$ cat src/rtl/ahb_apb_pkg.sv
// ahb_apb_pkg: AHB transfer/response encodings and bridge FSM states shared by the bridge files
package ahb_apb_pkg;
  localparam logic [1:0] HTRANS_IDLE   = 2'b00;
  localparam logic [1:0] HTRANS_BUSY   = 2'b01;
  localparam logic [1:0] HTRANS_NONSEQ = 2'b10;
  localparam logic [1:0] HTRANS_SEQ    = 2'b11;
  localparam logic [1:0] HRESP_OKAY    = 2'b00;
  localparam logic [1:0] HRESP_ERROR   = 2'b01;
  typedef enum logic [2:0] {ST_IDLE, ST_WLATCH, ST_SETUP, ST_ACCESS, ST_ERR1, ST_ERR2} state_t;
  function automatic logic is_active(input logic [1:0] htrans);
    return htrans == HTRANS_NONSEQ || htrans == HTRANS_SEQ;
  endfunction
endpackage

$ cat src/rtl/ahb_apb_decoder.sv
// ahb_apb_decoder: slave index to one-hot select plus decode-error flag
//   idx : slave-index field taken from haddr
//   sel : one-hot slave select, all zero on a decode error
//   err : index outside the populated slave range
module ahb_apb_decoder #(
  parameter int NUM_SLAVES = 4
) (
  input  logic [3:0]            idx,
  output logic [NUM_SLAVES-1:0] sel,
  output logic                  err
);
  always_comb begin
    err = int'(idx) >= NUM_SLAVES;
    sel = err ? '0 : NUM_SLAVES'(1) << idx;
  end
endmodule

$ cat src/rtl/ahb2apb_bridge_gen2.sv
// ahb2apb_bridge_gen2: single-outstanding AHB-to-APB3 bridge with decode errors and access timeout
//   hclk/hresetn              : clock, synchronous active-low reset
//   hwrite/hreadyin/htrans/haddr/hwdata : AHB request side
//   hrdata/hreadyout/hresp    : registered AHB response side
//   paddr/pwrite/pwdata/penable/pselx   : registered APB request side
//   prdata/pready/pslverr     : APB completer response
module ahb2apb_bridge_gen2
  import ahb_apb_pkg::*;
#(
  parameter int ADDR_WIDTH = 32,
  parameter int DATA_WIDTH = 32,
  parameter int NUM_SLAVES = 4,
  parameter int REGION_LSB = 12,
  parameter int TIMEOUT    = 16
) (
  input  logic                  hclk,
  input  logic                  hresetn,
  input  logic                  hwrite,
  input  logic                  hreadyin,
  input  logic [1:0]            htrans,
  input  logic [ADDR_WIDTH-1:0] haddr,
  input  logic [DATA_WIDTH-1:0] hwdata,
  output logic [DATA_WIDTH-1:0] hrdata,
  output logic                  hreadyout,
  output logic [1:0]            hresp,
  output logic [ADDR_WIDTH-1:0] paddr,
  output logic                  pwrite,
  output logic [DATA_WIDTH-1:0] pwdata,
  output logic                  penable,
  output logic [NUM_SLAVES-1:0] pselx,
  input  logic [DATA_WIDTH-1:0] prdata,
  input  logic                  pready,
  input  logic                  pslverr
);
  localparam int CW = $clog2(TIMEOUT + 1);
  state_t                state;
  logic [NUM_SLAVES-1:0] sel_d;
  logic [NUM_SLAVES-1:0] sel_q;
  logic                  dec_err;
  logic                  accept;
  logic [CW-1:0]         cnt;
  ahb_apb_decoder #(.NUM_SLAVES(NUM_SLAVES)) u_dec (
    .idx(haddr[REGION_LSB+3:REGION_LSB]),
    .sel(sel_d),
    .err(dec_err)
  );
  // hreadyout is high only in IDLE and ERR2, so it doubles as the "can accept" qualifier
  assign accept = hreadyin && hreadyout && is_active(htrans);
  always_ff @(posedge hclk) begin
    if (!hresetn) begin
      state     <= ST_IDLE;
      hreadyout <= 1'b1;
      hresp     <= HRESP_OKAY;
      hrdata    <= '0;
      paddr     <= '0;
      pwrite    <= 1'b0;
      pwdata    <= '0;
      penable   <= 1'b0;
      pselx     <= '0;
      sel_q     <= '0;
      cnt       <= '0;
    end else begin
      case (state)
        ST_IDLE, ST_ERR2: begin
          state     <= ST_IDLE;
          hreadyout <= 1'b1;
          hresp     <= HRESP_OKAY;
          if (accept) begin
            paddr     <= haddr;
            pwrite    <= hwrite;
            sel_q     <= sel_d;
            hreadyout <= 1'b0;
            hresp     <= dec_err ? HRESP_ERROR : HRESP_OKAY;
            state     <= dec_err ? ST_ERR1 : hwrite ? ST_WLATCH : ST_SETUP;
            // reads skip the data-latch cycle and go straight to SETUP
            if (!dec_err && !hwrite) pselx <= sel_d;
          end
        end
        ST_WLATCH: begin
          pwdata <= hwdata;
          pselx  <= sel_q;
          state  <= ST_SETUP;
        end
        ST_SETUP: begin
          penable <= 1'b1;
          cnt     <= '0;
          state   <= ST_ACCESS;
        end
        ST_ACCESS: begin
          if (pready) begin
            pselx     <= '0;
            penable   <= 1'b0;
            hreadyout <= !pslverr;
            hresp     <= pslverr ? HRESP_ERROR : HRESP_OKAY;
            state     <= pslverr ? ST_ERR1 : ST_IDLE;
            if (!pslverr && !pwrite) hrdata <= prdata;
          end else if (cnt == CW'(TIMEOUT - 1)) begin
            // this was the TIMEOUT-th consecutive wait cycle: abandon the APB access
            pselx     <= '0;
            penable   <= 1'b0;
            hreadyout <= 1'b0;
            hresp     <= HRESP_ERROR;
            state     <= ST_ERR1;
          end else if (cnt != CW'(TIMEOUT)) begin
            cnt <= cnt + 1'b1;
          end
        end
        ST_ERR1: begin
          hreadyout <= 1'b1;
          hresp     <= HRESP_ERROR;
          state     <= ST_ERR2;
        end
        default: state <= ST_IDLE;
      endcase
    end
  end
endmodule

$ cat config.mk
export PLATFORM = ihp-sg13g2
export DESIGN_NAME = ahb2apb_bridge_gen2
export DESIGN_NICKNAME = d
export VERILOG_FILES = /design/src/rtl/ahb_apb_pkg.sv /design/src/rtl/ahb_apb_decoder.sv /design/src/rtl/ahb2apb_bridge_gen2.sv
export SDC_FILE = /design/constraint.sdc
export NUM_CORES = 1
export LEC_CHECK = 0
export BUFFER_PORTS_ARGS = -buffer_cell sg13g2_buf_1
export CAP_MARGIN = 20
export CELL_PAD_IN_SITES_DETAIL_PLACEMENT = 1
export CELL_PAD_IN_SITES_GLOBAL_PLACEMENT = 2
export CORE_AREA = 20 20 196 199
export CTS_BUF_LIST = sg13g2_buf_16
export DETAILED_ROUTE_END_ITERATION = 8
export DIE_AREA = 0 0 216 219
export HOLD_SLACK_MARGIN = 0.08
export MAX_ROUTING_LAYER = Metal4
export PLACE_DENSITY_LB_ADDON = 0.1
export SETUP_SLACK_MARGIN = 0.5
export SLEW_MARGIN = 10
export SYNTH_ARGS = -nofsm -noshare
export SYNTH_HDL_FRONTEND = slang
export SYNTH_SLANG_ARGS = --single-unit
$ cat constraint.sdc
create_clock -name hclk -period 1.57 [get_ports hclk]
set_input_delay 0.157 -clock hclk [delete_from_list [all_inputs] [get_ports hclk]]
set_output_delay 0.157 -clock hclk [all_outputs]
set_load 0.005 [all_outputs]
==> After elaboration in Yosys (flattened, before gate mapping) <==
Index checks and enable logic that the tools add are counted.
Widths: inputs -> output; s select.
{ "op_classes": {"n_mux": 29, "n_eq_ne": 15, "mul": 0, "n_lt_le_gt_ge": 1, "reduce_logical": 20, "bitwise_logic": 0, "n_addsub": 1, "n_div": 0, "shift": 1} }
{ "ops": {"columns": ["cell", "n"], "rows": [
  ["$mux 4", 5],
  ["$mux 3", 5],
  ["$mux 5", 3],
  ["$pmux 3 s5", 1],
  ["$pmux 4 s3", 1],
  ["$ne 2x2->1 const B", 5],
  ["$pmux 5 s2", 1],
  ["$reduce_and 4->1", 2],
  ["$mux 1", 7],
  ["$eq 3x2->1 const B", 2],
  ["$eq 3x3->1 const B", 2],
  ["$mux 2", 3],
  ["$pmux 2 s3", 1],
  ["$reduce_and 2->1", 3],
  ["$reduce_bool 3->1", 2],
  ["$add 5x1->5 const B", 1],
  ["$eq 5x4->1 const B", 1],
  ["$ne 5x5->1 const B", 1],
  ["$eq 2x2->1 const B", 2],
  ["$ge 4x3->1 const B", 1],
  ["$logic_and 1x1->1", 4],
  ["$logic_not 1->1", 4],
  ["$shl 1x4->4 const A", 1],
  ["$eq 3x1->1 const B", 1],
  ["other kinds (8)", 8]
]} }
{ "totals": {"elab_cells": 78, "n_memories": 0, "out_inout_bits": 105, "in_bits": 104, "latch_bits": 0, "mem_bits_rw": 0, "register_bits": 117, "mem_bits_ro": 0} }

==> Depth between registers and ports, before layout <==
Gate-level depths: netlist of the first run.
{ "depth": {"ltp_word": 6, "mapped_depth": 9, "ltp_nobuf": 4} }

==> Hierarchy <==
Synthesis of the first run repeated with hierarchy kept, for this count alone.
{ "hier_totals": {"hier_cells": 590, "area_unflattened_um2": 9971.9} }
{ "modules_own_cells": {"columns": ["mod", "cells_per_inst", "n_inst", "seq_area_each_um2", "area_each_um2"], "rows": [
  ["ahb2apb_bridge_gen2", 582, 1, 5682.7, 9872.2],
  ["ahb_apb_decoder", 8, 1, 0.0, 99.8]
]} }

==> Worst setup path before layout of the first run <==
Ideal clock, no wire load.
{ "synth_timing": {"path_type": "reg2reg", "start": "reg state[0]", "end": "reg pselx[0]", "path_buffers": 4, "arrival_time_ns": 0.982, "setup_time_ns": 0.122, "required_ns": 1.448, "period_less_slack_ns": 1.104, "path_slack_ns": 0.466, "stages_incl_launch_ff": 9, "path_cell_list": "dfrbpq_1 buf_8 nor2b_2 buf_8 nor4_2 buf_8 a221oi_1 buf_4 mux2_1"} }
{ "synth_via": {"elab_chain_len": 4, "word_cells_on_any_way": 11} }
{ "synth_lines": {"columns": ["item", "line", "rtl"], "rows": [
  ["start, declared", "ahb2apb_bridge_gen2.sv:36", "state_t state;"],
  ["start signal, assigned", "ahb2apb_bridge_gen2.sv:74", "state <= dec_err ? ST_ERR1 : hwrite ? ST_WLATCH : ST_SETUP;"],
  ["start signal, assigned", "ahb2apb_bridge_gen2.sv:95", "state <= pslverr ? ST_ERR1 : ST_IDLE;"],
  ["$eq 3x3->1 or $logic_not 3->1 (tied branches)", "ahb2apb_bridge_gen2.sv:63", "case (state)"],
  ["$reduce_or 2->1", "ahb2apb_bridge_gen2.sv:63", null],
  ["$ne 2x2->1 (no source line) or $reduce_bool 3->1 (tied branches)", null, null],
  ["$reduce_and 4->1 (no source line)", null, null],
  ["end signal, assigned", "ahb2apb_bridge_gen2.sv:76", "if (!dec_err && !hwrite) pselx <= sel_d;"],
  ["end signal, assigned", "ahb2apb_bridge_gen2.sv:81", "pselx <= sel_q;"],
  ["end, declared", "ahb2apb_bridge_gen2.sv:30", "output logic [NUM_SLAVES-1:0] pselx,"]
]} }
Parallel ways exist; a longest one is shown, timed or not.
A chain may end at the register's enable or synchronous reset.

==> Worst setup path after layout of the first run <==
{ "layout_timing": {"start": "reg hreadyout", "end": "reg paddr[14]"} }
{ "layout_via": {"elab_chain_len": 3} }
{ "layout_lines": {"columns": ["item", "line", "rtl"], "rows": [
  ["start, declared", "ahb2apb_bridge_gen2.sv:24", "output logic hreadyout,"],
  ["start signal, assigned", "ahb2apb_bridge_gen2.sv:93", "hreadyout <= !pslverr;"],
  ["$logic_and 1x1->1 (2 in series)", "ahb2apb_bridge_gen2.sv:48", "assign accept = hreadyin && hreadyout && is_active(htrans);"],
  ["$reduce_and 2->1 (no source line)", null, null],
  ["end signal, assigned", "ahb2apb_bridge_gen2.sv:69", "paddr <= haddr;"],
  ["end, declared", "ahb2apb_bridge_gen2.sv:26", "output logic [ADDR_WIDTH-1:0] paddr,"]
]} }
Every way passes these cells.

==> results.cfg, run 1 <==
[run_status]
status = finished with violations
violations = fanout limit

[timing]
fin_setup_tns_ns = 0
finalCriticalPeriod_ns = 1.15
max_slew.worst_pin.slew_ns = 0.252
hold_viol_final = 0
clock.fmax_mhz = 869
drv_fanout = 1
fin_skew_ns = 0.00321
post-route-period-util_pct = 73.3
setup_ws_ns = 0.419
slew_viol_final = 0
rsz0062_at_grt = true
slew_headroom_pct = 89.9
finalSetupViolations = 0

[clocking]
cts_root_buf = buf_16
path_clk_slew_ns = 0.02
cts_tree = built
numClockSinks = 116
h-tree-depth = 5
clock_path_buffers = 3
cts_buffers = 49
clock_latency_ns = 0.28

[global_route]
track_usage_pct = 11.0
antenna_found_initial = 0
grt_max_degree = 17
grt_overflow = 0
grt_pass1_vias = 6126
grt_pass1_wl_um = 43200

[placed_design]
place_area_um2 = 12400
dp_hpwl_um = 20300
port_buffers = 206
place_ws_ns = 0.143
gp_congestion = 0.746

[worst_setup_path]
start_kind = flip-flop
endpoint_kind = flip-flop
arrival_ns = 1.31
path_buf_inv = 5
cp_common_cell = buf_8
crit_family = buffers and inverters
cpMaxStageDelayCell = dfrbpq_2
path_max_fanout = 7
crit_required_ns = 1.72
cpPeakStageDelay_ns = 0.18
criticalPathCategory = reg2reg
path_cells = nand3_1 -> buf_4 -> nor4_2 -> buf_8 -> buf_8 -> buf_16 -> buf_8 -> nand2b_1 -> a21oi_1

[floorplanning]
rows = 46
initial_utilization_pct = 32.9
n_tap_cell = 0
die_y_um = 219
fp.dieArea_um2 = 47300
core_area_um2 = 30500
io_pins = 209
fp.dieW_um = 216

[synthesis]
synthMuxAreaShare_pct = 0.904
yosys.area.top_type = dfrbpq_1
ys_seq_area_share_pct = 56.6
synth-xor-area-share_pct = 0.145
synth_top_area_share_pct = 56.6
synth_area_um2 = 10000
synth_compound_area_share_pct = 15.6
synth_comb_area_leader = simple AND/OR/NAND/NOR gates
synth_area_per_cell_um2 = 17.2
synth_area_leaders = dfrbpq_1, a21oi_1, nand2_1, nand2b_1, buf_8
yosysWarnings = 1
synth.ff_latch_count = 116
synthSimpleGateAreaFrac_pct = 18.9
netlist_instances = 584
synth.distinct_cells = 30

[final_layout]
syn_to_final_growth_pct = 67.9
final_common_cell = buf_1
drive_gt1_share_pct = 12.0
design_area_um2 = 16900
num_antenna_cells = 0
final_nets = 1200
nFillCells = 1994
final_cell_mix = buf_1, tiehi, dfrbpq_1

[detailed_routing]
wl_metal3_um = 11700
ant_nets = 0
drt-metal2-wl_um = 16100
top_layer_used = Metal4
viasPerCell = 5.01
drcViolationCount = 0
drtPass1Iterations = 4
drt_iter0_drc = 210
vias = 5536
wl_metal4_um = 210
wl_per_cell_um = 25.2
routed_wl_um = 27900

[run]
drv_cap = 0

[power_and_ir_drop]
power_density_nw_per_um2 = 674
cellLeakagePower_nw = 900
pwr-share-comb_pct = 9.5
swShare_pct = 17.7
p_clk_share_pct = 52.6
p_seq_share_pct = 37.9
power.internal_mw = 9.36
peakVddDrop_v = 0.0121
power_mw = 11.4
p_switching_mw = 2.01

[hold_path]
hold_path_class = in2reg
==> registers in the layout (all words and copies together), names as in the netlist <==
name,cells
cnt,5
hrdata,32
hreadyout,1
hresp,1
paddr,32
penable,1
pselx,4
pwdata,32
pwrite,1
sel_q,4
state,3
==> tightest hold or removal path: stages <==
cell	delay [ns]
buf_1	0.11
nand2_1	0.05
a21oi_1	0.05
==> path summary, 6_finish.rpt <==
check,from,end,slack (ns),cells after the start
worst max-delay path,hreadyout,paddr[14],0.42,9
worst min-delay path,haddr[12],paddr[12],0.13,3
worst max register to register,hreadyout,paddr[14],0.42,9
worst min register to register,hrdata[15],hrdata[15],0.30,2
==> cell families (layout without fill, tap and decap cells) <==
kind of cell | after synthesis | after routing
other | 2 | 117
and+or+nand+nor | 226 | 226
buffers and inverters | 67 | 474
muxes | 5 | 5
DFF | 116 | 116
xor gates and xnor gates | 1 | 1
AOI/OAI and AO/OA | 167 | 167
==> per-stage QoR <==
stage               hold slack, ns  util (%)  cells
global route                 0.131      55.2   1106
CTS                          0.117      54.1   1091
global placement             0.287      40.5    926
floorplan                    0.263         -    699
finish                       0.131      55.2   1106
detailed placement           0.294      40.5    926
==> routing by layer <==
layer | track usage, % | vias up
Metal5 | - | -
Metal4 | 0.169 | 0
Metal3 | 11.8 | 37
Metal2 | 20.8 | 2522
Metal1 | - | 2977
==> synth_stat cells (all sizes together) <==
| cell type | number |
|---|---|
| o21ai | 41 |
| nand3 | 9 |
| nand2 | 104 |
| a21o | 3 |
| a22oi | 2 |
| xor2 | 1 |
| buf | 56 |
| dfrbpq | 116 |
| a221oi | 6 |
| tielo | 1 |
| inv | 11 |
| nand3b | 1 |
| nand4 | 6 |
| mux2 | 5 |
| and4 | 1 |
| nor2b | 3 |
| nand2b | 73 |
| a21oi | 115 |
| tiehi | 1 |
| or2 | 2 |
| nor4 | 5 |
| nor3 | 6 |
| nor2 | 10 |
| and2 | 6 |
==> repair_timing <==
action	in CTS	in global routing
setup buffers	11	15
endpoints found under the hold margin	93	0
gates cloned	0	0
resized for setup	54	38
endpoints found under the setup margin	114	105
pin swaps	10	13
hold buffers	93	0
==> final cells by class <==
cell class | instances | area, um2 | area share, %
clock inverters | 12 | 65.3 | 0.387
tie cells | 117 | 849 | 5.04
repair buffers | 402 | 4320 | 25.6
multi-input cells | 399 | 3650 | 21.7
flip-flops and latches | 116 | 5700 | 33.8
inverters | 11 | 59.9 | 0.355
clock buffers | 49 | 2220 | 13.2
==> power by group through the flow <==
stage / combinational [mW] / sequential (mW) / clock [mW]
after detailed placement: 0.746 / 4.33 / 0
after CTS: 0.993 / 4.31 / 6.06
after global placement: 0.730 / 4.32 / 0
after floorplan: 0.502 / 4.31 / 0
after global routing: 1.19 / 4.32 / 6.22
final: 1.08 / 4.31 / 5.98
No activity file was read; power rests on OpenSTA's default activity.
==> inputs of run 2 (changes only) <==
--- a/config.mk
+++ b/config.mk
@@ -5,14 +5,15 @@
 export SDC_FILE = /design/constraint.sdc
 export NUM_CORES = 1
 export LEC_CHECK = 0
+export ABC_AREA = 1
 export BUFFER_PORTS_ARGS = -buffer_cell sg13g2_buf_1
 export CAP_MARGIN = 20
 export CELL_PAD_IN_SITES_DETAIL_PLACEMENT = 1
 export CELL_PAD_IN_SITES_GLOBAL_PLACEMENT = 2
-export CORE_AREA = 20 20 196 199
+export CORE_AREA = 20 20 205 208
 export CTS_BUF_LIST = sg13g2_buf_16
 export DETAILED_ROUTE_END_ITERATION = 8
-export DIE_AREA = 0 0 216 219
+export DIE_AREA = 0 0 225 228
 export HOLD_SLACK_MARGIN = 0.08
 export MAX_ROUTING_LAYER = Metal4
 export PLACE_DENSITY_LB_ADDON = 0.1
==> constraint.sdc (replaced) <==
create_clock -name hclk -period 0.98 [get_ports hclk]
set_input_delay 0.098 -clock hclk [delete_from_list [all_inputs] [get_ports hclk]]
set_output_delay 0.098 -clock hclk [all_outputs]
set_load 0.005 [all_outputs]
==> results.cfg, run 2 <==
[global_route]
track_usage_pct = 10.2
antenna_found_initial = 0
grt_pass1_vias = 6334
grt_overflow = 0
grt_max_degree = 17
metal4_usage_pct = 0
grt_use_metal3_pct = 11.6
grt_busiest_layer = Metal2
grt_pass1_wl_um = 43300
metal2_usage_pct = 18.5

[worst_setup_path]
cpMaxStageDelayCell = dfrbpq_2
cp_common_cell = buf_1
path_max_fanout = 3
critPathLaunch = state[2]
reg2reg_slack_ns = -0.13
crit_family = simple AND/OR/NAND/NOR gates
path_cells = inv_4 -> buf_1 -> nand2_2 -> nor2b_2 -> buf_1 -> buf_1 -> buf_1 -> nor2_2 -> nand2b_2 -> inv_4 -> nand2_2 -> a21oi_2
cpPeakStageDelay_ns = 0.19
timing.rr.start = state[2]
criticalPathCategory = reg2reg
path_buf_inv = 6
endpoint_kind = flip-flop
arrival_ns = 1.27
start_kind = flip-flop
crit_required_ns = 1.14

[floorplanning]
n_tap_cell = 0
io_pins = 209
die_y_um = 228
fp.dieArea_um2 = 51300
initial_utilization_pct = 27.5
core_area_um2 = 34200
fp.dieW_um = 225
rows = 49

[synthesis]
synthMostInstantiatedCell = dfrbpq_1
yosys.area.top_type = dfrbpq_1
synth_area_leaders = dfrbpq_1, a21oi_1, o21ai_1, inv_1, buf_2
yosysWarnings = 1
synth_compound_area_share_pct = 21.5
synth.ff_latch_count = 116
netlist_top_cells_count = dfrbpq_1, inv_1, a21oi_1
synth.distinct_cells = 27
synthMuxAreaShare_pct = 0
netlist_instances = 563
synth_area_per_cell_um2 = 16.7
synthFlopType = dfrbpq_1
synth-xor-area-share_pct = 0
synth_area_um2 = 9400
synth_comb_area_leader = compound AO/OA/AOI/OAI gates
synth_top_area_share_pct = 60.4
synthSimpleGateAreaFrac_pct = 6.93
ys_seq_area_share_pct = 60.4

[timing]
slew_viol_final = 0
rsz0062_at_grt = true
slew_headroom_pct = 89.7
max_slew.worst_pin.slew_ns = 0.258
hold_viol_final = 0
finalCriticalPeriod_ns = 1.11
post-route-period-util_pct = 113
drv_fanout = 1
finalSetupViolations = 99
fin_skew_ns = 0.00702
clock.fmax_mhz = 900
setup_ws_ns = -0.131

[placed_design]
port_buffers = 206
dp_hpwl_um = 20200
place_area_um2 = 12800
gp_congestion = 0.706

[clocking]
h-tree-depth = 5
clock_path_buffers = 3
numClockSinks = 116
cts_root_buf = buf_16
clock_latency_ns = 0.29
cts_buffers = 49
path_clk_slew_ns = 0.02
cts_tree = built

[detailed_routing]
drt_iter0_drc = 186
wl_per_cell_um = 23.5
drcViolationCount = 0
viasPerCell = 4.60
vias = 5663
drtPass1Iterations = 4
routed_wl_um = 28900
ant_nets = 0

[run_status]
status = finished with violations
violations = fanout limit, setup timing

[power_and_ir_drop]
power_density_nw_per_um2 = 1090
peakVddDrop_v = 0.00993
cellLeakagePower_nw = 1040
power_mw = 20.7

[final_layout]
final_common_cell = buf_1
final_nets = 1325
syn_to_final_growth_pct = 102
seq_area_um2 = 5770
design_area_um2 = 19000
final_cell_mix = buf_1, inv_1, tiehi
reg.largest.list = hrdata x32, paddr x32, pwdata x32
nFillCells = 2237
multi_input_area_um2 = 2860
num_antenna_cells = 0
drive_gt1_share_pct = 27.8

[hold_path]
hp-start = prdata[2]
hold_path_class = in2reg

[run]
drv_cap = 0
-- run 2: cell count changes in the layout (fill, tap and decap cells not counted), moves of 23 or more --
cell and change:
buf_8 +23, buf_2 +78, a21oi_1 -23, dfrbpq_2 +38, buf_16 +27, nand2_1 -87, o21ai_1 +66, nand2b_1 -70
dfrbpq_1 -38, dlygate4sd3_1 -28, inv_1 +101
-- run 2: cell type report --
| class | count | area share (%) |
|---|---|---|
| tie | 117 | 4.47 |
| clock buffer | 49 | 11.7 |
| timing repair buffer | 529 | 34.6 |
| multi-input combinational | 290 | 15.0 |
| inverter | 118 | 3.55 |
| clock inverter | 12 | 0.344 |
| sequential | 116 | 30.3 |
-- run 2: routing by layer --
| layer | share of wire, % | routed length, um |
|---|---|---|
| Metal2 | 57 | 16400 |
| Metal3 | 43 | 12400 |
| Metal4 | 0.21 | 61 |
| Metal5 | 0 | 0 |
-- run 2: worst paths after layout --
| kind | to | cells after the start |
|---|---|---|
| setup / recovery | hresp[0] | 12 |
| hold / removal | hrdata[2] | 3 |
| setup reg to reg | hresp[0] | 12 |
| hold reg to reg | cnt[2] | 2 |
-- run 2: worst register-to-register path: cells and delay by family (launching register included) --
kind                   cells  stage delay (ns)
AO/OA/AOI/OAI              1             0.07
flip-flops                 1             0.19
buffers and inverters      6             0.35
AND/OR/NAND/NOR            5             0.38
-- run 2: kinds of logic after synthesis --
kind of cell           Yosys count
DFF                            116
AOI/OAI and AO/OA              221
other                            2
buffers and inverters          155
and+or+nand+nor                 69
-- run 2: repair_timing --
action,4_1_cts,5_1_grt
endpoints found under the hold margin,99,33
setup buffers,106,47
gates resized for setup,210,64
pin swaps,27,22
hold buffers,64,1
endpoints found under the setup margin,220,220
-- run 2: metrics by stage --
stage	TNS [ns]	setup WS, ns	cells	utilization [%]	hold WS [ns]
after CTS	-9.58	-0.159	1183	53.3	-0.00997
final	-6.13	-0.131	1231	55.5	0.0225
after global placement	-2.39	-0.0757	950	37.3	0.259
after global routing	-15.16	-0.215	1231	55.5	0.000707
after floorplan	0	0.0282	678	-	0.197
after detailed placement	-8.19	-0.303	952	37.4	0.262
-- run 2: power breakdown --
part	internal, mW	total [mW]	switching, mW
logic	2.22	3.55	1.33
clock network	7.26	9.64	2.37
registers	7.28	7.50	0.216
total	16.8	20.7	3.92
==> inputs of run 3 (changes only) <==
--- a/config.mk
+++ b/config.mk
@@ -17,6 +17,7 @@
 export HOLD_SLACK_MARGIN = 0.08
 export MAX_ROUTING_LAYER = Metal4
 export PLACE_DENSITY_LB_ADDON = 0.1
+export REMOVE_ABC_BUFFERS = 1
 export SETUP_SLACK_MARGIN = 0.5
 export SLEW_MARGIN = 10
 export SYNTH_ARGS = -nofsm -noshare
==> results.cfg, run 3 (same netlist as run 2, synthesis figures left out) <==
[worst_setup_path]
cpPeakStageDelay_ns = 0.19
path_cells = inv_4 -> nand3_1 -> buf_4 -> inv_4 -> nand4_1 -> buf_2 -> buf_16 -> buf_16 -> o21ai_1 -> a21oi_1
path_buf_inv = 6
path_max_fanout = 7
crit_family = buffers and inverters
arrival_ns = 1.30
endpoint_kind = flip-flop
crit_required_ns = 1.15
start_kind = flip-flop
cpMaxStageDelayCell = dfrbpq_2
criticalPathCategory = reg2reg

[floorplanning]
fp.dieArea_um2 = 51300
io_pins = 209
core_area_um2 = 34200
rows = 49
initial_utilization_pct = 27.5
die_y_um = 228
fp.dieW_um = 225
n_tap_cell = 0

[run_status]
violations = fanout limit, setup timing
status = finished with violations

[final_layout]
nFillCells = 2259
final_cell_mix = buf_1, inv_1, tiehi
drive_gt1_share_pct = 26.4
fin_util_pct = 54.5
final_nets = 1315
reg.largest.list = hrdata x32, paddr x32, pwdata x32
final_common_cell = buf_1
design_area_um2 = 18600
syn_to_final_growth_pct = 98.3
num_antenna_cells = 0

[timing]
fin_skew_ns = 0.0180
slew_headroom_pct = 88.0
clock.fmax_mhz = 885
finalCriticalPeriod_ns = 1.13
holdWs_ns = 0.0347
rsz0062_at_grt = true
max_slew.worst_pin.slew_ns = 0.300
finalSetupViolations = 80
drv_fanout = 1
slew_viol_final = 0
post-route-period-util_pct = 115
hold_viol_final = 0
setup_ws_ns = -0.151

[global_route]
grt_pass1_wl_um = 43500
track_usage_pct = 10.3
antenna_found_initial = 0
grt_overflow = 0
grt_pass1_vias = 6116
grt_max_degree = 17

[clocking]
path_clk_slew_ns = 0.02
numClockSinks = 116
cts_root_buf = buf_16
clock_latency_ns = 0.30
cts_buffers = 49
h-tree-depth = 5
clock_path_buffers = 3
cts_tree = built

[hold_path]
hold_path_class = in2reg

[power_and_ir_drop]
power_density_nw_per_um2 = 1080
power_mw = 20.2
cellLeakagePower_nw = 1050
peakVddDrop_v = 0.0201

[run]
drv_cap = 0

[detailed_routing]
wl_per_cell_um = 24.8
viasPerCell = 4.76
drt_iter0_drc = 223
vias = 5817
ant_nets = 0
drtPass1Iterations = 4
routed_wl_um = 30200
drcViolationCount = 0

[placed_design]
gp_congestion = 0.720
port_buffers = 206
dp_hpwl_um = 20900
place_area_um2 = 12400
-- run 3: changes by cell type in the layout (fill, tap and decap cells not counted), moves of 4 or more --
cell / before / now
dfrbpq_2: 46 / 53
a21oi_2: 25 / 11
buf_1: 278 / 265
a21oi_1: 83 / 97
dfrbpq_1: 70 / 63
buf_8: 48 / 53
dlygate4sd3_1: 65 / 79
buf_4: 16 / 5
buf_2: 94 / 98
buf_16: 77 / 68
-- run 3: path summary, 6_finish.rpt --
| check | from | end | slack [ns] | cells past startpoint |
|---|---|---|---|---|
| worst max-delay path | state[2] | hrdata[19] | -0.15 | 10 |
| worst min-delay path | haddr[20] | paddr[20] | 0.03 | 3 |
| worst max register to register | state[2] | hrdata[19] | -0.15 | 10 |
| worst min register to register | paddr[0] | paddr[0] | 0.29 | 2 |
-- run 3: repair_timing --
action                                 CTS  global route
pin swaps                               20            19
setup endpoints to repair              220           220
endpoints found under the hold margin   97            36
resized for setup                      208            94
setup buffers                           90            46
hold buffers                            59            20
-- run 3: per-stage QoR --
stage	setup WS, ns	instances	TNS (ns)
2_1_floorplan	-1.70	641	-128.37
3_3_place_gp	-0.131	945	-7.03
3_5_place_dp	-0.192	945	-9.58
4_1_cts	-0.109	1155	-4.67
5_1_grt	-0.202	1221	-10.06
6_report	-0.151	1221	-5.86
-- run 3: final cells by class --
cell class | count | area [um2] | area share [%]
tie | 117 | 849 | 4.55
multi-input combinational | 290 | 2780 | 14.9
timing repair buffer | 519 | 6290 | 33.7
inverter | 118 | 668 | 3.58
sequential | 116 | 5780 | 31.0
clock buffer | 49 | 2220 | 11.9
clock inverter | 12 | 65.3 | 0.350
-- run 3: worst min-delay path, stage by stage --
cell	delay, ns
buf_1	0.05
o21ai_1	0.09
a21oi_1	0.04
-- run 3: report_power, final --
part,switching (mW),internal (mW)
clock,2.38,7.26
combinational,1.25,1.85
sequential,0.217,7.28
total,3.84,16.4
-- run 3: routing by layer --
metal | GRT usage (%) | routed length (um)
Metal2 | 19.5 | 17500
Metal3 | 11.3 | 12400
Metal4 | 0 | 328
Metal5 | - | 0
